==> src/rtl/mac_ts_tx.sv <==
// Ordered-set (TS1/TS2) burst transmitter: sends 16-symbol training sets at one symbol per cycle,
// with an optional idle gap between sets, a count or continuous mode, and a sticky stop.
module mac_ts_tx #(
    parameter int unsigned IDLE_GAP = 0,
    parameter int unsigned TS_LEN   = 16
) (
    input  logic        clk,
    input  logic        reset,
    input  logic        start,
    input  logic        ts_type,
    input  logic [15:0] ts_count,
    input  logic        stop,
    input  logic [7:0]  nfts,
    input  logic [7:0]  dri,
    input  logic [7:0]  tc,
    output logic [7:0]  txdata,
    output logic        txdatak,
    output logic        en_n,
    output logic        busy,
    output logic        done,
    output logic [15:0] sets_sent
);
    localparam int unsigned IDX_W = 4;
    localparam int unsigned CNT_W = 16;

    localparam logic [7:0] SYM_COM = 8'hBC;
    localparam logic [7:0] SYM_PAD = 8'hF7;
    localparam logic [7:0] SYM_TS1 = 8'h4A;
    localparam logic [7:0] SYM_TS2 = 8'h45;

    localparam logic [IDX_W-1:0] LAST_IDX = IDX_W'(TS_LEN - 1);
    localparam logic [CNT_W-1:0] GAP_LAST = CNT_W'((IDLE_GAP == 0) ? 0 : IDLE_GAP - 1);
    localparam logic [CNT_W-1:0] CNT_CONT = '1;
    localparam bit               HAS_GAP  = (IDLE_GAP != 0);

    typedef enum logic [1:0] {
        S_IDLE,
        S_SEND,
        S_GAP
    } state_t;

    state_t           r_state;
    logic [IDX_W-1:0] r_idx;
    logic [CNT_W-1:0] r_gap;
    logic             r_type;
    logic [CNT_W-1:0] r_count;
    logic [7:0]       r_nfts;
    logic [7:0]       r_dri;
    logic [7:0]       r_tc;
    logic             r_stop;

    logic [IDX_W-1:0] w_next_idx;
    logic [7:0]       w_sym_data;
    logic             w_sym_k;
    logic [CNT_W-1:0] w_sent_inc;
    logic             w_count_met;
    logic             w_stop_seen;

    // Symbol that follows the one currently on the wire, plus end-of-set decisions.
    always_comb begin
        w_next_idx  = r_idx + IDX_W'(1);
        w_sym_k     = 1'b0;
        w_sym_data  = r_type ? SYM_TS2 : SYM_TS1;
        case (w_next_idx)
            4'd0: begin
                w_sym_k    = 1'b1;
                w_sym_data = SYM_COM;
            end
            4'd1, 4'd2: begin
                w_sym_k    = 1'b1;
                w_sym_data = SYM_PAD;
            end
            4'd3:    w_sym_data = r_nfts;
            4'd4:    w_sym_data = r_dri;
            4'd5:    w_sym_data = r_tc;
            default: ;
        endcase
        w_sent_inc  = (sets_sent == CNT_CONT) ? sets_sent : sets_sent + CNT_W'(1);
        w_count_met = (r_count != CNT_CONT) && (w_sent_inc >= r_count);
        w_stop_seen = r_stop | stop;
    end

    always_ff @(posedge clk) begin
        if (reset) begin
            r_state   <= S_IDLE;
            r_idx     <= '0;
            r_gap     <= '0;
            r_type    <= 1'b0;
            r_count   <= '0;
            r_nfts    <= '0;
            r_dri     <= '0;
            r_tc      <= '0;
            r_stop    <= 1'b0;
            txdata    <= '0;
            txdatak   <= 1'b0;
            en_n      <= 1'b1;
            busy      <= 1'b0;
            done      <= 1'b0;
            sets_sent <= '0;
        end else begin
            done <= 1'b0;
            case (r_state)
                S_IDLE: begin
                    if (start) begin
                        r_type    <= ts_type;
                        r_count   <= ts_count;
                        r_nfts    <= nfts;
                        r_dri     <= dri;
                        r_tc      <= tc;
                        r_stop    <= 1'b0;
                        sets_sent <= '0;
                        if (ts_count == '0) begin
                            done <= 1'b1;
                        end else begin
                            r_state <= S_SEND;
                            r_idx   <= '0;
                            busy    <= 1'b1;
                            txdata  <= SYM_COM;
                            txdatak <= 1'b1;
                            en_n    <= 1'b0;
                        end
                    end
                end
                S_SEND: begin
                    if (stop) r_stop <= 1'b1;
                    if (r_idx != LAST_IDX) begin
                        r_idx   <= w_next_idx;
                        txdata  <= w_sym_data;
                        txdatak <= w_sym_k;
                    end else begin
                        sets_sent <= w_sent_inc;
                        if (w_count_met || w_stop_seen) begin
                            r_state <= S_IDLE;
                            r_stop  <= 1'b0;
                            busy    <= 1'b0;
                            done    <= 1'b1;
                            en_n    <= 1'b1;
                            txdata  <= '0;
                            txdatak <= 1'b0;
                        end else if (HAS_GAP) begin
                            r_state <= S_GAP;
                            r_gap   <= '0;
                            en_n    <= 1'b1;
                            txdata  <= '0;
                            txdatak <= 1'b0;
                        end else begin
                            r_idx   <= '0;
                            txdata  <= SYM_COM;
                            txdatak <= 1'b1;
                        end
                    end
                end
                S_GAP: begin
                    if (stop) r_stop <= 1'b1;
                    // Gap exit: a stop seen anywhere in the gap ends the burst instead of a new set.
                    if (r_gap == GAP_LAST) begin
                        if (w_stop_seen) begin
                            r_state <= S_IDLE;
                            r_stop  <= 1'b0;
                            busy    <= 1'b0;
                            done    <= 1'b1;
                        end else begin
                            r_state <= S_SEND;
                            r_idx   <= '0;
                            txdata  <= SYM_COM;
                            txdatak <= 1'b1;
                            en_n    <= 1'b0;
                        end
                    end else begin
                        r_gap <= r_gap + CNT_W'(1);
                    end
                end
                default: r_state <= S_IDLE;
            endcase
        end
    end
endmodule

==> config.mk <==
export PLATFORM = ihp-sg13g2
export DESIGN_NAME = mac_ts_tx
export DESIGN_NICKNAME = d
export VERILOG_FILES = /design/src/rtl/mac_ts_tx.sv
export SDC_FILE = /design/constraint.sdc
export NUM_CORES = 1
export LEC_CHECK = 0
export ABC_AREA = 1
export BUFFER_PORTS_ARGS = -buffer_cell sg13g2_buf_2
export CAP_MARGIN = 20
export CORE_UTILIZATION = 57
export CTS_CLUSTER_SIZE = 7
export DETAILED_ROUTE_END_ITERATION = 8
export PLACE_DENSITY = 0.82
export SLEW_MARGIN = 20
export SYNTH_ARGS = -nofsm -noshare
export SYNTH_HDL_FRONTEND = slang
export SYNTH_SLANG_ARGS = --single-unit
==> constraint.sdc <==
create_clock -name clk -period 3.3 [get_ports clk]
set_clock_uncertainty 0.1 [all_clocks]
set_input_delay 0.99 -clock clk [delete_from_list [all_inputs] [get_ports clk]]
set_output_delay 0.99 -clock clk [all_outputs]
set_load 0.02 [all_outputs]
==> results of run 1 <==
flip-flops by register name, summed over array words and instances (netlist names):
| register | cells |
|---|---|
| r_count | 16 |
| sets_sent | 16 |
| r_dri | 8 |
| r_nfts | 8 |
| r_tc | 8 |
| txdata | 8 |
| r_idx | 4 |
| done | 1 |
| en_n | 1 |
| r_state | 1 |
| r_stop | 1 |
| r_type | 1 |
| txdatak | 1 |
stage by stage:
step	hold WS (ns)	setup slack, ns
3_3_place_gp	0.176	0.417
4_1_cts	0.188	0.158
3_5_place_dp	0.178	0.180
6_report	0.187	0.368
5_1_grt	0.209	0.120
2_1_floorplan	0.165	0.745
tightest hold or removal path, stage by stage, from the launching register on:
cell and delay (ns):
sg13g2_dfrbpq_1 0.18, sg13g2_inv_1 0.03, sg13g2_a21oi_1 0.05
layout make-up:
cell class / count / area, um^2 / area share
clock buffer: 17 / 392 / 0.0444
clock inverter: 6 / 32.7 / 0.00370
inverter: 80 / 437 / 0.0495
multi-input combinational: 323 / 2930 / 0.332
sequential: 74 / 3630 / 0.411
tie: 74 / 537 / 0.0608
timing repair buffer: 101 / 875 / 0.0990
power by group:
| part | total (uW) | internal [uW] | switching, uW |
|---|---|---|---|
| clock network | 611 | 371 | 240 |
| registers | 1290 | 1270 | 18.7 |
| logic | 149 | 53.0 | 95.9 |
cell families (layout without fill, tap and decap cells):
family | count (synthesis) | count (layout) | synth area share
AOI/OAI and AO/OA | 148 | 148 | 0.197
and+or+nand+nor | 169 | 169 | 0.200
DFF | 74 | 74 | 0.506
buffers and inverters | 100 | 204 | 0.0845
xor gates and xnor gates | 6 | 6 | 0.0121
other | 1 | 74 | 0.00101
cells in the final DEF, fill, tap and decap left out, types with 16 or more instances in the layout:
master and count:
sg13g2_inv_1 85, sg13g2_dfrbpq_1 74, sg13g2_tiehi 74, sg13g2_buf_2 74, sg13g2_a21oi_1 65, sg13g2_o21ai_1 61, sg13g2_nand2_1 59, sg13g2_nor2_1 42
sg13g2_buf_1 26, sg13g2_buf_8 16
routing by layer:
layer	track usage	up-vias
Metal5	0	-
Metal4	0.000213	3
Metal3	0.127	153
Metal2	0.263	1644
Metal1	-	1980
how the worst max path moves through the flow:
stage	start	to	depth (start not counted)
floorplan	sets_sent[0]$_SDFFE_PP0P_	txdata[4]$_SDFFE_PP0P_	26
global placement	sets_sent[0]$_SDFFE_PP0P_	r_idx[0]$_SDFFE_PP0P_	27
detailed placement	sets_sent[0]$_SDFFE_PP0P_	r_idx[1]$_SDFFE_PP0P_	27
CTS	sets_sent[0]$_SDFFE_PP0P_	r_idx[1]$_SDFFE_PP0P_	27
global route	sets_sent[0]$_SDFFE_PP0P_	r_idx[0]$_SDFFE_PP0P_	29
finish	sets_sent[0]$_SDFFE_PP0P_	txdata[5]$_SDFFE_PP0P_	30
==> metrics.csv, run 1 <==
metric,value,unit
grt_setup_unrepaired,false,
layoutNonFillerInstCount,675,
die_area,21700,um^2
final-setup-viol-count,0,
route.top_layer_used,Metal5,
ioPinCount,73,
metal3_wirelength,5490,um
synth.ff_latch_count,74,
min_path_type,flop to flop,
timing.hold.worst.start,r_dri[2]$_SDFFE_PP0P_,
clk_pin_slew_worst_paths,0.03,ns
final.min_clock_period,2.93,ns
cellPowerDensity,232,nW/um^2
crit_path_top_delay_cell,sg13g2_nand4_1,
grt.total_usage,0.0932,
crit_path_max_fanout,8,
port-buffer-count,72,
vias_per_cell,5.60,
dp.cells,647,
post-synth-top-count-cell,sg13g2_inv_1,
path_buf_inv,3,
post-synth-top-area-cell,sg13g2_dfrbpq_1,
static-leakage-power,0.255,uW
timing.max_cap.violations,0,
routedLengthmetal2,8010,um
numCtsBuffers,17,
outcome,finished with violations,
ant_nets,0,
tritoncts,built,
detail_route.iter0.violations,234,
place.gp.congestion,0.511,
clock_net_sink_count,74,
detail_route.first_pass.iterations,4,
grt_pass1_wl,22900,um
cts_setup_buffers,0,
timing.slew.headroom,0.786,
timing.setup.critical_path_class,flop to flop,
well_tap_count,0,
instance_area_at_placement,8360,um^2
post_cts_hold_buffer_count,0,
violated_checks,max-fanout violations,
most_common_cell_on_crit_path,sg13g2_nand2_1,
critical_path_arrival,3.05,ns
pins_over_their_fanout_limit,1,
grt_antenna_before_repair,0,
syn-cell-area,7170,um^2
finish.instance_area,8830,um^2
share_of_post_route_cells_with_drive_strength_above_1,0.167,
cp-end-kind,flop,
tightestPinTransition,0.537,ns
wl,14500,um
postSynth.topFlopCell,sg13g2_dfrbpq_1,
fillCellCount,601,
hold_violations,0,
worst_hold_path_cell_count,2,
num_rows,29,
die_width,147,um
sequential_share_of_the_synthesized_area,0.506,
setup_tns,0,ns
remaining_drc_errors,0,
crit_path_start_kind,flop,
grt_remaining_overflow,0,
rr_endpoint,txdata[5]$_SDFFE_PP0P_,
dr_wl_metal4,942,um
synth_commonest_cells,"sg13g2_inv_1, sg13g2_dfrbpq_1, sg13g2_a21oi_1",
fin_nets,716,
first_global_vias,3718,
synthesis_to_finish_area_growth,23.2,%
clk_path_buf_depth,2,
finish.utilization,0.720,
holdPathEnd,r_dri[2]$_SDFFE_PP0P_,
via_count,3780,
grt_max_degree,17,
initial_utilization,0.585,
synth_warnings,1,
timing.fmax,0.341,GHz
report.power.total,2050,uW
place.detailed.hpwl,11700,um
crit-reg2reg-launch,sets_sent[0]$_SDFFE_PP0P_,
post_synth_main_area_contributors,"sg13g2_dfrbpq_1, sg13g2_a21oi_1, sg13g2_o21ai_1",
synthDominantCellAreaShare,0.506,
final_critical_path_share_of_the_clock_period,0.888,
postSynthAreaPerCell,14.4,um^2
rrSetupSlack,0.37,ns
max-vdd-ir-drop,3280,uV
h_tree_depth,4,
yosysUniqueCellTypes,28,
cts_resized,0,
die_height,147,um
final_max_slew_viol_count,0,
cts_root_buf,sg13g2_buf_4,
netlist_instances,498,
critPathTopFamily,simple AND/OR/NAND/NOR gates,
drt-wirelength-per-cell,21.4,um
core_region_area,12300,um^2
antennaDiodeCount,0,
clock_latency_reported_for_the_late_side_of_the_worst_skew_pair,0.34,ns
highest_cell_delay_on_the_worst_timing_path,0.27,ns
rr_worst_depth,30,
worst_ep_required_time,3.42,ns
(Power assumes the default switching activity.)
==> inputs of run 2 (changes only) <==
- PLACE_DENSITY: 0.82 -> 0.93
==> run 2 against run 1 <==
Effect of this change:
- the run still ends with max-fanout violations unresolved
- final cell count rose by 0.44%
- critical endpoint is now r_idx[0]$_SDFFE_PP0P_
- critical path type unchanged
- die area did not move
- global-route usage rose by 0.74 points
- wire length rose by 9.6%
- fmax fell by 3.3%
- largest power group unchanged
- worst hold slack improved by 0.0013 ns
- register-to-register slack got worse by 0.10 ns
- non-clock buffer count rose by 3
- clock power barely moved
- power rose by 0.25%
==> metrics.csv, run 2 (synthesis results as in run 1) <==
metric,value,unit
biggestRegsByFlops,"r_count (16), sets_sent (16)",
detail_route.first_pass.iterations,5,
violated_checks,max-fanout violations,
rr_worst_depth,26,
path_buf_inv,2,
seq_power_share,0.628,
timing.hold.worst.start,r_dri[2]$_SDFFE_PP0P_,
h_tree_depth,4,
detail_route.iter0.violations,350,
cp-end-kind,flop,
antennaDiodeCount,0,
initial_utilization,0.585,
most-common-layout-cells,"sg13g2_inv_1, sg13g2_dfrbpq_1, sg13g2_tiehi, sg13g2_buf_2, sg13g2_a21oi_1",
synthesis_to_finish_area_growth,23.4,%
tritoncts,built,
cellInternalPower,1690,uW
place.detailed.hpwl,12600,um
finish.instance_area,8850,um^2
via_count,4014,
die_width,147,um
grt_pass1_wl,24300,um
fin_nets,719,
grt_antenna_before_repair,0,
remaining_drc_errors,0,
timing.fmax,0.330,GHz
timing.slew.headroom,0.778,
share_of_post_route_cells_with_drive_strength_above_1,0.164,
clock_net_sink_count,74,
critPathTopFamily,simple AND/OR/NAND/NOR gates,
seq_area,3630,um^2
num_rows,29,
ant_nets,0,
highest_cell_delay_on_the_worst_timing_path,0.24,ns
worst_setup_path_endpoint,r_idx[0]$_SDFFE_PP0P_,
clk_pin_slew_worst_paths,0.03,ns
p_comb_frac,0.074,
rr_endpoint,r_idx[0]$_SDFFE_PP0P_,
final.min_clock_period,3.03,ns
first_global_vias,3711,
power.switching_fraction,0.175,
timing.setup.critical_path_class,flop to flop,
power.share.clock,0.298,
ioPinCount,73,
wl,15800,um
outcome,finished with violations,
crit_path_top_delay_cell,sg13g2_dfrbpq_1,
final-setup-viol-count,0,
port-buffer-count,72,
timing.critical_path.depth,26,
cts_resized,0,
drt-wirelength-per-cell,23.4,um
grt_setup_unrepaired,false,
crit_path_max_fanout,8,
place.gp.congestion,0.498,
finish.utilization,0.722,
cts_root_buf,sg13g2_buf_4,
hold_violations,0,
crit-reg2reg-launch,sets_sent[0]$_SDFFE_PP0P_,
cellPowerDensity,232,nW/um^2
instance_area_at_placement,8390,um^2
timing.max_cap.violations,0,
power_switching,359,uW
well_tap_count,0,
multi_input_area,2930,um^2
clk_path_buf_depth,2,
vias_per_cell,5.92,
startpoint,sets_sent[0]$_SDFFE_PP0P_,
critical_path_arrival,3.14,ns
grt.total_usage,0.101,
worst_ep_required_time,3.41,ns
clock_latency_reported_for_the_late_side_of_the_worst_skew_pair,0.34,ns
die_height,147,um
grt_max_degree,17,
most_common_cell_on_crit_path,sg13g2_nand2_1,
die_area,21700,um^2
max-vdd-ir-drop,3180,uV
final_common_cell,sg13g2_inv_1,
pins_over_their_fanout_limit,1,
core_region_area,12300,um^2
grt_remaining_overflow,0,
numCtsBuffers,17,
tightestPinTransition,0.557,ns
min_path_type,flop to flop,
static-leakage-power,0.264,uW
final_critical_path_share_of_the_clock_period,0.919,
rrSetupSlack,0.27,ns
worst_hold_path_cell_count,2,
crit_path_start_kind,flop,
setup_tns,0,ns
final_max_slew_viol_count,0,
fillCellCount,563,
[run 2: cell types whose count changed in the layout (fill, tap and decap cells not counted), sizes merged]
| cell | before | now |
|---|---|---|
| buf | 118 | 121 |
[run 2: power by group through the flow]
stage	Clock, uW	Combinational (uW)	Sequential (uW)
after floorplan	0	86.9	1300
after global placement	0	140	1300
after detailed placement	0	148	1300
after CTS	624	150	1290
after global routing	664	170	1290
final	611	153	1290
[run 2: layer usage]
| metal | wire (um) | vias up | track usage |
|---|---|---|---|
| Metal4 | 1910 | 2 | 0.0126 |
| Metal1 | - | 1980 | - |
| Metal2 | 8150 | 1727 | 0.282 |
| Metal5 | 14 | - | 0 |
| Metal3 | 5770 | 305 | 0.129 |
[run 2: what timing repair did]
action	CTS	global route
hold buffers	0	0
setup endpoints to repair	0	13
setup buffers	0	4
[run 2: layout make-up]
| type | count | area share |
|---|---|---|
| Multi-Input combinational cell | 323 | 0.331 |
| Inverter | 80 | 0.0494 |
| Clock inverter | 6 | 0.00369 |
| Sequential cell | 74 | 0.410 |
| Tie cell | 74 | 0.0607 |
| Timing Repair Buffer | 104 | 0.101 |
| Clock buffer | 17 | 0.0443 |
[run 2: tightest hold or removal path, delay by kind of cell, from the launching register on]
family	cells	cell delay, ns
flops	1	0.18
compound gates	1	0.05
buf+inv	1	0.03
[run 2: per-stage QoR]
| step | instances | total power [uW] | setup WS [ns] | hold slack [ns] |
|---|---|---|---|---|
| after floorplan | 571 | 1390 | 0.745 | 0.165 |
| after global placement | 651 | 1440 | 0.472 | 0.176 |
| after detailed placement | 651 | 1450 | 0.0934 | 0.180 |
| after CTS | 674 | 2060 | 0.0567 | 0.190 |
| after global routing | 678 | 2130 | 0.0539 | 0.202 |
| final | 678 | 2050 | 0.268 | 0.188 |
[run 2: worst min-delay path by stage]
stage	to	slack (ns)
CTS	r_tc[6]$_SDFFE_PP0P_	0.19
finish	r_dri[2]$_SDFFE_PP0P_	0.19
global route	r_dri[2]$_SDFFE_PP0P_	0.20
floorplan	r_nfts[3]$_SDFFE_PP0P_	0.16
detailed placement	r_dri[5]$_SDFFE_PP0P_	0.18
global placement	r_nfts[3]$_SDFFE_PP0P_	0.18
==> inputs of run 3 (changes only) <==
- CORE_UTILIZATION: 57 -> 27
- PLACE_DENSITY: 0.93 -> 0.57
- clock period: 3.3 -> 2.73 ns (I/O delays scaled with it)
==> run 3 against run 2 <==
Effect of this change:
- the flow still finishes with violations (max-fanout violations)
- via count fell by 5.9%
- non-clock buffer count rose by 25
- register-to-register slack got worse by 0.23 ns
- cell area rose by 6.9%
- critical path type unchanged
- highest routed layer is now Metal4
==> metrics.csv, run 3 (synthesis results as in run 1) <==
metric,value,unit
remaining_drc_errors,0,
pins_over_their_fanout_limit,1,
static-leakage-power,1.06,uW
report.power.total,2990,uW
clock_latency_reported_for_the_late_side_of_the_worst_skew_pair,0.29,ns
fin_nets,744,
timing.max_cap.violations,0,
grt_setup_unrepaired,true,
most-common-layout-cells,"sg13g2_inv_1, sg13g2_buf_2, sg13g2_tiehi, sg13g2_dfrbpq_1, sg13g2_a21oi_1",
worst_ep_required_time,2.79,ns
post_cts_hold_buffer_count,0,
clk_pin_slew_worst_paths,0.03,ns
tightestPinTransition,0.527,ns
numCtsBuffers,17,
timing.setup.critical_path_class,flop to flop,
final.min_clock_period,2.69,ns
wl,16200,um
final_critical_path_share_of_the_clock_period,0.987,
grt_pass1_wl,24400,um
crit_path_top_delay_cell,sg13g2_dfrbpq_2,
place.gp.congestion,0.518,
most_common_cell_on_crit_path,sg13g2_nand2_2,
min_path_type,flop to flop,
clk_path_buf_depth,2,
final_max_slew_viol_count,0,
highest_cell_delay_on_the_worst_timing_path,0.19,ns
final-setup-viol-count,0,
drt-wirelength-per-cell,23.1,um
cp_cell_sequence,nand2_2 > nor3_2 > nand4_1 > nor3_2 > nand4_1 > nor3_2 > nand3_1 > buf_2 > buf_1 > buf_1 > buf_1 > buf_1 > o21ai_1 > nand2_1 > o21ai_1 > a22oi_1 > nand2_2 > nand2_2 > nand2_2 > nand2_2 > nand2_2 > nand2_2 > a21oi_1,
critical_path_arrival,2.76,ns
crit_path_start_kind,flop,
well_tap_count,0,
cellPowerDensity,317,nW/um^2
clock_net_sink_count,74,
die_height,198,um
core_region_area,25800,um^2
num_rows,42,
h_tree_depth,4,
timing.fmax,0.371,GHz
vias_per_cell,5.37,
grt_remaining_overflow,0,
antennaDiodeCount,0,
outcome,finished with violations,
die_width,198,um
first_global_vias,3817,
critPathTopFamily,simple AND/OR/NAND/NOR gates,
port-buffer-count,72,
tritoncts,built,
detail_route.first_pass.iterations,4,
ant_nets,0,
crit_path_max_fanout,5,
grt_antenna_before_repair,0,
die_area,39200,um^2
biggestRegsByFlops,"r_count (16), sets_sent (16)",
path_buf_inv,5,
ioPinCount,73,
max-vdd-ir-drop,9470,uV
initial_utilization,0.278,
cp-end-kind,flop,
hold_violations,0,
grt_max_degree,17,
via_count,3777,
timing.slew.headroom,0.790,
detail_route.iter0.violations,203,
share_of_post_route_cells_with_drive_strength_above_1,0.192,
final_common_cell,sg13g2_inv_1,
place.detailed.hpwl,13000,um
synthesis_to_finish_area_growth,32.0,%
grt.total_usage,0.0557,
setup_tns,0,ns
violated_checks,max-fanout violations,
cts_root_buf,sg13g2_buf_8,
## run 3: layout make-up
class,instances,area [um^2]
inverters,80,441
tie cells,74,537
clock buffers,17,749
multi-input cells,323,3000
flip-flops and latches,74,3630
fillers,1703,16300
clock inverters,6,32.7
repair buffers,129,1070
## run 3: routing by layer
layer | routed length [um] | share of wire | vias up | track usage
Metal1 | - | - | 2035 | -
Metal2 | 8730 | 0.54 | 1666 | 0.137
Metal3 | 6970 | 0.43 | 76 | 0.0903
Metal4 | 517 | 0.032 | 0 | 0
Metal5 | 0 | 0 | - | 0
## run 3: final timing paths
kind                                   from                    end  slack, ns  cells after the start
setup / recovery  sets_sent[0]$_SDFFE_PP0P_  r_idx[1]$_SDFFE_PP0P_       0.04                     23
hold / removal         r_tc[6]$_SDFFE_PP0P_   r_tc[6]$_SDFFE_PP0P_       0.19                      2
setup reg to reg  sets_sent[0]$_SDFFE_PP0P_  r_idx[1]$_SDFFE_PP0P_       0.04                     23
hold reg to reg        r_tc[6]$_SDFFE_PP0P_   r_tc[6]$_SDFFE_PP0P_       0.19                      2
## run 3: repair_timing
item | in CTS | in global routing
gates resized for setup | 0 | 25
setup endpoints to repair | 0 | 13
setup buffers | 0 | 26
## run 3: per-stage QoR
| step | hold WS [ns] | cell area [um^2] | cells | setup slack [ns] | utilization |
|---|---|---|---|---|---|
| floorplan | 0.165 | 7700 | 571 | 0.175 | - |
| global placement | 0.177 | 8410 | 654 | 0.175 | 0.327 |
| detailed placement | 0.182 | 8410 | 654 | 0.0586 | 0.327 |
| CTS | 0.190 | 9190 | 677 | 0.0295 | 0.357 |
| global route | 0.204 | 9460 | 703 | -0.192 | 0.367 |
| finish | 0.189 | 9460 | 703 | 0.0353 | 0.367 |
## run 3: worst reg2reg max path, stage by stage, from the launching register on
cell	delay [ns]
sg13g2_dfrbpq_2	0.19
sg13g2_nand2_2	0.07
sg13g2_nor3_2	0.13
sg13g2_nand4_1	0.19
sg13g2_nor3_2	0.17
sg13g2_nand4_1	0.19
sg13g2_nor3_2	0.14
sg13g2_nand3_1	0.12
sg13g2_buf_2	0.13
sg13g2_buf_1	0.08
sg13g2_buf_1	0.07
sg13g2_buf_1	0.07
sg13g2_buf_1	0.07
sg13g2_o21ai_1	0.09
sg13g2_nand2_1	0.09
sg13g2_o21ai_1	0.08
sg13g2_a22oi_1	0.10
sg13g2_nand2_2	0.06
sg13g2_nand2_2	0.05
sg13g2_nand2_2	0.06
sg13g2_nand2_2	0.08
sg13g2_nand2_2	0.10
sg13g2_nand2_2	0.06
sg13g2_a21oi_1	0.07
## run 3: power breakdown
part | switching, uW | total [uW] | internal (uW)
Combinational | 120 | 188 | 67.6
Sequential | 22.5 | 1560 | 1540
Clock | 365 | 1250 | 882
Total | 508 | 2990 | 2490
